<file path="src/rtl/dehaze_transmittance_est_if.sv">
// Pixel stream bundle (dark channel plus syncs) between dehaze stages.
// The master drives the stream and the slave consumes it.
interface dehaze_transmittance_est_if #(
  parameter int DW = 8
) ();
  logic [DW-1:0] dark;
  logic          hsync;
  logic          vsync;
  logic          de;

  modport master (output dark, hsync, vsync, de);
  modport slave  (input  dark, hsync, vsync, de);
endinterface

</file>
<file path="src/rtl/dehaze_transmittance_est.sv">
// DCP transmittance estimator: per-frame atmospheric light and omega,
// then t = FS - omega*dark with a floor, in a 3-cycle pipeline.
module dehaze_transmittance_est #(
  parameter int DW          = 8,
  parameter int T0          = 26,
  parameter int OMEGA_MAX   = 256,
  parameter int OMEGA_MIN   = 164,
  parameter int A_KNEE      = 160,
  parameter int SLOPE_SHIFT = 1
) (
  input  logic                  pixelclk,
  input  logic                  reset,
  dehaze_transmittance_est_if.slave  i_px,
  dehaze_transmittance_est_if.master o_px,
  input  logic                  i_freeze,
  output logic [DW-1:0]         o_dark_max,
  output logic [8:0]            o_omega,
  output logic                  o_a_valid,
  output logic [DW-1:0]         o_transmittance
);

  localparam int            WW   = DW + 10;
  localparam logic [DW-1:0] FS   = '1;
  localparam logic [DW-1:0] T0_V = DW'(T0);
  localparam logic [DW-1:0] KNEE = DW'(A_KNEE);

  typedef enum logic [1:0] {
    WAIT_VS,
    FIRST,
    RUN
  } state_t;

  state_t        state_q;
  state_t        state_d;
  logic          latch;
  logic          vsync_d;
  logic          vs_rise;
  logic [DW-1:0] acc_max;
  logic [8:0]    omega_q;
  logic [DW-1:0] a_excess;
  logic [WW-1:0] drop_w;
  logic [8:0]    omega_new;

  assign vs_rise = i_px.vsync & ~vsync_d;

  assign a_excess = (acc_max > KNEE) ? acc_max - KNEE : '0;
  assign drop_w   = WW'(a_excess >> SLOPE_SHIFT);
  assign omega_new =
    (drop_w > WW'(OMEGA_MAX - OMEGA_MIN)) ? 9'(OMEGA_MIN)
                                          : 9'(WW'(OMEGA_MAX) - drop_w);

  always_comb begin
    state_d = state_q;
    latch   = 1'b0;
    unique case (state_q)
      WAIT_VS: begin
        if (vs_rise) state_d = FIRST;
      end
      FIRST: begin
        if (vs_rise && !i_freeze) begin
          state_d = RUN;
          latch   = 1'b1;
        end
      end
      RUN: begin
        if (vs_rise && !i_freeze) latch = 1'b1;
      end
      default: state_d = WAIT_VS;
    endcase
  end

  always_ff @(posedge pixelclk) begin
    if (reset) begin
      state_q    <= WAIT_VS;
      vsync_d    <= 1'b0;
      acc_max    <= '0;
      omega_q    <= 9'(OMEGA_MAX);
      o_dark_max <= '0;
      o_omega    <= '0;
      o_a_valid  <= 1'b0;
    end else begin
      state_q <= state_d;
      vsync_d <= i_px.vsync;
      // The boundary pixel seeds the new frame, not the latched one.
      if (vs_rise)
        acc_max <= i_px.de ? i_px.dark : '0;
      else if (i_px.de && i_px.dark > acc_max)
        acc_max <= i_px.dark;
      if (latch) begin
        o_dark_max <= acc_max;
        omega_q    <= omega_new;
        o_omega    <= omega_new;
        o_a_valid  <= 1'b1;
      end
    end
  end

  logic [DW-1:0] s1_dark;
  logic          s1_hs, s1_vs, s1_de;
  logic [DW-1:0] s2_dark;
  logic [DW-1:0] s2_ph;
  logic          s2_hs, s2_vs, s2_de;
  logic [DW+8:0] prod_c;
  logic [DW-1:0] tr_c;
  logic [DW-1:0] t_c;

  assign prod_c = (DW+9)'(omega_q) * (DW+9)'(s1_dark);
  assign tr_c   = FS - s2_ph;
  assign t_c    = (tr_c < T0_V) ? T0_V : tr_c;

  always_ff @(posedge pixelclk) begin
    if (reset) begin
      s1_dark         <= '0;
      s1_hs           <= 1'b0;
      s1_vs           <= 1'b0;
      s1_de           <= 1'b0;
      s2_dark         <= '0;
      s2_ph           <= '0;
      s2_hs           <= 1'b0;
      s2_vs           <= 1'b0;
      s2_de           <= 1'b0;
      o_px.dark       <= '0;
      o_px.hsync      <= 1'b0;
      o_px.vsync      <= 1'b0;
      o_px.de         <= 1'b0;
      o_transmittance <= '0;
    end else begin
      s1_dark    <= i_px.dark;
      s1_hs      <= i_px.hsync;
      s1_vs      <= i_px.vsync;
      s1_de      <= i_px.de;
      s2_dark    <= s1_dark;
      s2_ph      <= DW'(prod_c >> 8);
      s2_hs      <= s1_hs;
      s2_vs      <= s1_vs;
      s2_de      <= s1_de;
      o_px.dark  <= s2_dark;
      o_px.hsync <= s2_hs;
      o_px.vsync <= s2_vs;
      o_px.de    <= s2_de;
      // Until A is known the stage is transparent: no haze removal.
      if (!s2_de)          o_transmittance <= '0;
      else if (!o_a_valid) o_transmittance <= FS;
      else                 o_transmittance <= t_c;
    end
  end

endmodule

</file>
<file path="src/flat_wrapper.sv">
// flat-port wrapper written by rule: the top's interface ports become plain ports
module dehaze_transmittance_est_flat 
#(
  parameter int DW          = 8,
  parameter int T0          = 26,
  parameter int OMEGA_MAX   = 256,
  parameter int OMEGA_MIN   = 164,
  parameter int A_KNEE      = 160,
  parameter int SLOPE_SHIFT = 1
)
  (pixelclk, reset, i_freeze, o_dark_max, o_omega, o_a_valid, o_transmittance, i_px_dark, i_px_hsync, i_px_vsync, i_px_de, o_px_dark, o_px_hsync, o_px_vsync, o_px_de);
  dehaze_transmittance_est_if #(.DW(DW)) i_px_i ();
  dehaze_transmittance_est_if #(.DW(DW)) o_px_i ();
  input  logic pixelclk;
  input  logic reset;
  input  logic i_freeze;
  output logic [DW-1:0] o_dark_max;
  output logic [8:0] o_omega;
  output logic o_a_valid;
  output logic [DW-1:0] o_transmittance;
  input wire logic [$bits(i_px_i.dark)-1:0] i_px_dark;
  input wire logic [$bits(i_px_i.hsync)-1:0] i_px_hsync;
  input wire logic [$bits(i_px_i.vsync)-1:0] i_px_vsync;
  input wire logic [$bits(i_px_i.de)-1:0] i_px_de;
  output wire logic [$bits(o_px_i.dark)-1:0] o_px_dark;
  output wire logic [$bits(o_px_i.hsync)-1:0] o_px_hsync;
  output wire logic [$bits(o_px_i.vsync)-1:0] o_px_vsync;
  output wire logic [$bits(o_px_i.de)-1:0] o_px_de;
  assign i_px_i.dark = i_px_dark;
  assign i_px_i.hsync = i_px_hsync;
  assign i_px_i.vsync = i_px_vsync;
  assign i_px_i.de = i_px_de;
  assign o_px_dark = o_px_i.dark;
  assign o_px_hsync = o_px_i.hsync;
  assign o_px_vsync = o_px_i.vsync;
  assign o_px_de = o_px_i.de;
  dehaze_transmittance_est #(.DW(DW), .T0(T0), .OMEGA_MAX(OMEGA_MAX), .OMEGA_MIN(OMEGA_MIN), .A_KNEE(A_KNEE), .SLOPE_SHIFT(SLOPE_SHIFT)) u_core (.pixelclk(pixelclk), .reset(reset), .i_px(i_px_i), .o_px(o_px_i), .i_freeze(i_freeze), .o_dark_max(o_dark_max), .o_omega(o_omega), .o_a_valid(o_a_valid), .o_transmittance(o_transmittance));
endmodule
</file>
<file path="config.mk">
export PLATFORM = asap7
export DESIGN_NAME = dehaze_transmittance_est_flat
export DESIGN_NICKNAME = d
export VERILOG_FILES = /design/src/rtl/dehaze_transmittance_est_if.sv /design/src/rtl/dehaze_transmittance_est.sv /design/src/flat_wrapper.sv
export SDC_FILE = /design/constraint.sdc
export NUM_CORES = 1
export LEC_CHECK = 0
export BUFFER_PORTS_ARGS = -buffer_cell BUFx2_ASAP7_75t_R
export CORE_MARGIN = 3
export CORE_UTILIZATION = 47
export CORNER = TC
export DETAILED_ROUTE_END_ITERATION = 8
export PLACE_DENSITY = 0.67
export SYNTH_ARGS = -nofsm -noshare
export SYNTH_HDL_FRONTEND = slang
export SYNTH_SLANG_ARGS = --single-unit
</file>
<file path="constraint.sdc">
# times in ps, capacitances in fF
create_clock -name pixelclk -period 770 [get_ports pixelclk]
set_input_delay 38.5 -clock pixelclk [delete_from_list [all_inputs] [get_ports pixelclk]]
set_output_delay 38.5 -clock pixelclk [all_outputs]
set_load 0.5 [all_outputs]
</file>
## Word level (Yosys, flattened, before mapping)

Cells that the tools add are included.

- Register bits after elaboration: 86
- Input bits: 14
- Logic and storage cells: 56

- Add/sub/neg operators: 3
- $mul: 1
- Order comparisons: 4
- Equality and inequality tests: 4
- Muxes and demuxes: 12
- Bitwise logic cells: 4
- Reduce and logical (&&, ||, !) cells: 8

Operators with widths:

| operator | number |
|---|---|
| $mux W8 | 6 |
| $mul A9 B8 Y16 | 1 |
| $mux W9 | 1 |
| $sub A9 B7 Y9 const A | 1 |
| $gt A8 B8 Y1 | 1 |
| $gt A8 B8 Y1 const B | 1 |
| $lt A8 B5 Y1 const B | 1 |
| $sub A8 B8 Y8 const A | 1 |
| $sub A8 B8 Y8 const B | 1 |
| $gt A7 B7 Y1 const B | 1 |
| $pmux W2 S3 | 1 |
| $mux W2 | 2 |
| $ne A2 B1 Y1 const B | 2 |
| $reduce_or A2 Y1 | 2 |
| $not A1 Y1 | 3 |
| $reduce_and A3 Y1 | 1 |
| $eq A2 B1 Y1 const B | 1 |
| $eq A2 B2 Y1 const B | 1 |
| $logic_and A1 B1 Y1 | 2 |
| $logic_not A2 Y1 | 1 |
| $mux W1 | 2 |
| $reduce_bool A2 Y1 | 1 |
| $and A1 B1 Y1 | 1 |
| $logic_not A1 Y1 | 1 |

## Logic depth before layout (Yosys ltp)

Gate-level depths: netlist of the first run.

- Depth after elaboration: 5
- Depth in mapped cells: 17
- Depth with buffers taken out: 16

## Worst setup path before layout of the first run

OpenSTA, ideal clock, no wires.

- Kind: register to register
- From: register u_core.o_omega[3] (netlist name)
- To: register u_core.s2_ph[4]
- Setup time: 15.0 ps
- Data arrival time: 585.7 ps
- Path slack: 169.3 ps
- Cell stages (with the launch flop): 16
- Clock period less this slack: 600.7 ps
- Cells stage by stage: DFFHQNx1 -> BUFx2 -> NOR2x1 -> FAx1 -> XOR2x2 -> FAx1 -> INVx1 -> FAx1 -> AO221x1 -> OR4x1 -> OA211x2 -> MAJx2 -> OA211x2 -> OA21x2 -> XOR2x2 -> AND2x4

RTL lines:

| what | RTL line | text |
|---|---|---|
| end signal, assigned | dehaze_transmittance_est.sv:133 | `s2_ph <= DW'(prod_c >> 8);` |
| end, declared | dehaze_transmittance_est.sv:101 | `logic [DW-1:0] s2_ph;` |

==> impl_metrics.toml, run 1 <==
[detailed_routing]
drt-wirelength-per-cell_um = 1.73
vias_per_cell = 6.20
drc_errors = 0
drt-total-wl_um = 1230
vias = 4386
detail_route.first_pass.iterations = 4
drt_iter0_drc = 104
antenna_left = 0

[clocking]
cts_max_level = 3
cts.sinks = 77
cts_tree = "built"
cts_root_buf = "BUFx4"
ctsResizeCount = 0
clock_latency_ps = 66
ctsLongestPathBuffers = 2
clk_pin_slew_ps = 28
cts_setup_buffers = 0
numCtsBuffers = 9
cts_hold_buf = 11

[cells_and_area]
diodes = 0
finalNonFillerCells = 707
final_cell_area_um2 = 78.0
finalNetCount = 666
drive_gt1_share_pct = 36.7
fin_util_pct = 53.3
syn2layout_area_growth_pct = 8.92
multiInputGateArea_um2 = 41.7
nFillCells = 780
seq_area_um2 = 22.5

[worst_setup_path]
rrSetupSlack_ps = 108
cp_max_fo = 11
worstSetupPathType = "register to register"
worstPathRequired_ps = 824
crit_path_end_kind = "register"
arrival_ps = 716
critPathLaunchType = "register"

[global_route]
grt_pass1_wl_um = 2020
grt_pass1_vias = 4182
track_usage_pct = 4.58
grt_max_degree = 29
grt_overflow = 0

[timing]
setup_violations = 0
setup_ws_ps = 108
slew_viol_final = 0
slew_headroom_pct = 27.7
tightest_slew_ps = 231
clock_skew_ps = 4.83
fin_crit_sh_pct = 85.9
rsz0062_at_grt = "false"
finalSetupTns_ps = 0
period_needed_ps = 662
fmax_mhz = 1510
hold_viol = 0

[synth]
synthArstFlopShare_pct = 0
synthesis.nets = 629
yosysSeqAreaShare_pct = 31.4
syn_area_um2 = 71.6
syn_avg_cell_area_um2 = 0.124
synth_warnings = 1
synthFlopType = "DFFHQNx1"
synth.distinct_cells = 32
synthCells = 577
synth-seq-cells = 77

[floorplan]
die_h_um = 18.3
rows = 44
dieArea_um2 = 337
initial_utilization_pct = 49.0
num_io_pins = 51
fp.coreArea_um2 = 146
die_x_um = 18.3

[flow_run]
maxCapViolations = 0

[placed_design]
dp.cells = 679
hpwl_um = 989
placed_area_um2 = 74.7
portBuffers = 50
place_congestion = 0.538
pre_cts_ws_ps = 117

[power]
peakVddDrop_mv = 1.08
p_leak_nw = 70.6
power_density_mw_per_mm2 = 3270

[min_path]
hold_path.class = "input port to register"

[run_status]
status = "finished, final reports clean"
[cells in the mapped netlist, drive strengths merged, types with 13 or more instances]
| library cell | n | share of area, % |
|---|---|---|
| INV | 98 | 6.0 |
| NOR2 | 95 | 12 |
| DFFHQN | 77 | 31 |
| AND2 | 40 | 5.0 |
| FA | 38 | 11 |
| BUF | 37 | 4.4 |
| OA21 | 26 | 3.7 |
| XNOR2 | 24 | 5.5 |
| NAND2 | 22 | 2.7 |
| OR2 | 18 | 2.2 |
| OA211 | 17 | 2.8 |
| OR3 | 17 | 2.1 |
| AO21 | 13 | 1.6 |
| XOR2 | 13 | 2.9 |
[power breakdown]
group	switching, mW	internal, mW
sequential	0.00759	0.123
clock	0.0478	0.0389
combinational	0.0178	0.0194
[through the flow]
stage                     total power [mW]  hold slack [ps]
after floorplan                      0.168             44.5
after global placement               0.172             48.8
after detailed placement             0.173             49.1
after CTS                            0.257             1.78
after global routing                 0.263             3.60
final                                0.255             9.50
[worst max-delay path, stage by stage, from the launching register on]
cell and delay (ps):
DFFHQNx1 104, NOR2x1 38, FAx1 76, XOR2x2 50
FAx1 41, INVx1 20, FAx1 56, AO221x1 40
OR4x1 37, OA211x2 37, MAJx2 35, OA211x2 37
OA21x2 26, XOR2x2 33, AND2x4 18
[cells by family after synthesis]
kind of cell / after synthesis / synth area share [%]
compound gates: 72 / 11.1
xor+xnor: 37 / 8.37
fa+ha+maj: 50 / 13.0
buf+inv: 135 / 10.4
flops: 77 / 31.4
simple gates: 206 / 25.7
[final cells by class]
cell class / instances / share of cell area (%)
multi-input cells: 365 / 53.5
flip-flops and latches: 77 / 28.8
repair buffers: 63 / 5.91
inverters: 98 / 5.50
well taps: 88 / 3.29
clock buffers: 10 / 1.74
clock inverters: 6 / 1.33
[cells in the final DEF (no fill, tap or decap), types with 6 or more instances in the layout]
cell type   n
AND2x2     38
NAND2x1    22
XNOR2x2    20
OR4x1       6
OA21x2     26
NOR2x1     95
MAJx2      12
DFFHQNx1   77
XOR2x2     13
INVx1      98
AO21x1     13
BUFx4       9
FAx1       38
OR2x2      18
OA211x2    17
BUFx2      62
OR3x1      17
[registers in the layout, indices dropped and copies added, names as in the netlist]
register and count:
u_core.acc_max 8, u_core.o_dark_max 8, u_core.o_omega 8, u_core.o_px.dark 8
u_core.o_transmittance 8, u_core.s1_dark 8, u_core.s2_dark 8, u_core.s2_ph 8
u_core.state_q 2, u_core.o_a_valid 1, u_core.o_px.de 1, u_core.o_px.hsync 1
u_core.o_px.vsync 1, u_core.omega_q 1, u_core.s1_de 1, u_core.s1_hs 1
u_core.s2_de 1, u_core.s2_hs 1, u_core.s2_vs 1, u_core.vsync_d 1
[routing by layer]
| layer | vias to the layer above | track usage (%) | wire length [µm] |
|---|---|---|---|
| M1 | 1748 | - | - |
| M2 | 2433 | 10.3 | 498 |
| M3 | 165 | 8.70 | 593 |
| M4 | 40 | 1.96 | 101 |
| M5 | 0 | 1.29 | 32 |
| M6 | 0 | 0 | 0 |
| M7 | - | 0 | 0 |
[final timing paths]
kind,to,startpoint,cells after the start
worst min register to register,u_core.o_px.dark[7],u_core.s2_dark[7],1
worst min-delay path,u_core.vsync_d,i_px_vsync,3
worst max-delay path,u_core.s2_ph[4],u_core.o_omega[3],14
worst max register to register,u_core.s2_ph[4],u_core.o_omega[3],14
Note: power is estimated with default switching activity, not from simulation.
==> inputs of run 2 (changes only) <==
RECOVER_POWER = 100   (was not set)
SLEW_MARGIN = 20   (was not set)
==> run 2 against run 1 <==
Against the previous run:
- worst setup slack got worse by 0.10 ps
- critical path depth did not move
- utilization hardly changed
- final area barely moved
- count of clock-buffer cells in the layout unchanged
- die area unchanged
- register-to-register slack is essentially flat
- critical endpoint unchanged
- highest routed layer unchanged
==> impl_metrics.toml, run 2 (synthesized netlist as in run 1, its figures left out) <==
[placed_design]
portBuffers = 50
place_congestion = 0.538
hpwl_um = 989
dp.cells = 679

[clocking]
cts_setup_buffers = 0
cts_root_buf = "BUFx4"
cts_tree = "built"
ctsResizeCount = 0
ctsLongestPathBuffers = 2
cts.sinks = 77
clk_pin_slew_ps = 28
numCtsBuffers = 9
cts_max_level = 3
cts_hold_buf = 11
clock_latency_ps = 66

[floorplan]
die_x_um = 18.3
initial_utilization_pct = 49.0
fp.coreArea_um2 = 146
num_io_pins = 51
dieArea_um2 = 337
rows = 44
die_h_um = 18.3

[detailed_routing]
drt-wirelength-per-cell_um = 1.73
drt-total-wl_um = 1230
drt_iter0_drc = 104
vias = 4386
vias_per_cell = 6.20
wl_m4_um = 101
detail_route.first_pass.iterations = 4
m2_length_um = 498
drc_errors = 0
antenna_left = 0
wl_m3_um = 593

[cells_and_area]
drive_gt1_share_pct = 36.7
diodes = 0
syn2layout_area_growth_pct = 8.90
mostFrequentLayoutCells = "INVx1, NOR2x1, DFFHQNx1"
finalNetCount = 666
finalNonFillerCells = 707
layout_commonest_cell = "INVx1"

[power]
power_density_mw_per_mm2 = 3270
switchingPower_mw = 0.0732
switching_share_pct = 28.7
peakVddDrop_mv = 1.08
seqPwrFrac_pct = 51.4
p_int_mw = 0.182
p_clk_share_pct = 34.0
p_leak_nw = 70.6
p_comb_share_pct = 14.6

[timing]
hold_viol = 0
period_needed_ps = 662
fmax_mhz = 1510
fin_crit_sh_pct = 86.0
clock_skew_ps = 4.83
slew_viol_final = 0
slew_headroom_pct = 27.7
tightest_slew_ps = 231
rsz0062_at_grt = "false"
finalSetupTns_ps = 0
setup_violations = 0

[worst_setup_path]
arrival_ps = 716
crit_path_end_kind = "register"
critPathLaunchType = "register"
cp_max_fo = 11
worstPathRequired_ps = 824
worstSetupPathType = "register to register"

[global_route]
grt_pass1_wl_um = 2020
grt_pass1_vias = 4182
track_usage_pct = 4.58
grt_overflow = 0
grt_max_degree = 29

[min_path]
hold_path.class = "input port to register"

[flow_run]
maxCapViolations = 0

[run_status]
status = "finished, final reports clean"
-- run 2: cell count changes in the layout (fill, tap and decap cells not counted) --
cell | previous run | this run
BUFx2 | 62 | 63
BUFx3 | 1 | 0
-- run 2: through the flow --
step                      hold slack (ps)  util, %  instance area (µm²)  total power, mW  worst slack (ps)
after floorplan                      44.5        -                 71.6            0.168               169
after global placement               48.8     51.1                 74.7            0.172               134
after detailed placement             49.1     51.1                 74.7            0.173               117
after CTS                            1.78     53.3                 77.9            0.257               113
after global routing                 3.60     53.3                 78.0            0.263              88.0
final                                9.50     53.3                 78.0            0.255               108
-- run 2: power groups by stage --
stage | registers [mW] | logic [mW] | clock network (mW)
finish | 0.131 | 0.0373 | 0.0867
global route | 0.132 | 0.0394 | 0.0918
CTS | 0.131 | 0.0377 | 0.0878
detailed placement | 0.136 | 0.0367 | 0
global placement | 0.136 | 0.0364 | 0
floorplan | 0.131 | 0.0372 | 0
-- run 2: area by class of cell --
cell class | instances | area (µm²)
fillers | 781 | 68.3
multi-input cells | 365 | 41.7
flip-flops and latches | 77 | 22.5
repair buffers | 63 | 4.59
inverters | 98 | 4.29
well taps | 88 | 2.57
clock buffers | 10 | 1.36
clock inverters | 6 | 1.04
-- run 2: worst paths after layout --
| check | start | endpoint | slack (ps) | cells past startpoint |
|---|---|---|---|---|
| max | u_core.o_omega[3] | u_core.s2_ph[4] | 108 | 14 |
| min | i_px_vsync | u_core.vsync_d | 9 | 3 |
| max reg2reg | u_core.o_omega[3] | u_core.s2_ph[4] | 108 | 14 |
| min reg2reg | u_core.s2_dark[7] | u_core.o_px.dark[7] | 46 | 1 |
-- run 2: critical path, stage by stage, from the launching register on --
cell	delay, ps
DFFHQNx1	104
NOR2x1	38
FAx1	76
XOR2x2	50
FAx1	41
INVx1	20
FAx1	56
AO221x1	40
OR4x1	37
OA211x2	37
MAJx2	35
OA211x2	37
OA21x2	26
XOR2x2	33
AND2x4	18
-- run 2: metal layers --
layer | GRT usage (%) | part of all wire [%] | up-vias
M7 | 0 | 0 | -
M6 | 0 | 0 | 0
M5 | 1.29 | 2.6 | 0
M4 | 1.96 | 8.2 | 40
M3 | 8.70 | 48 | 165
M2 | 10.3 | 41 | 2433
M1 | - | - | 1748
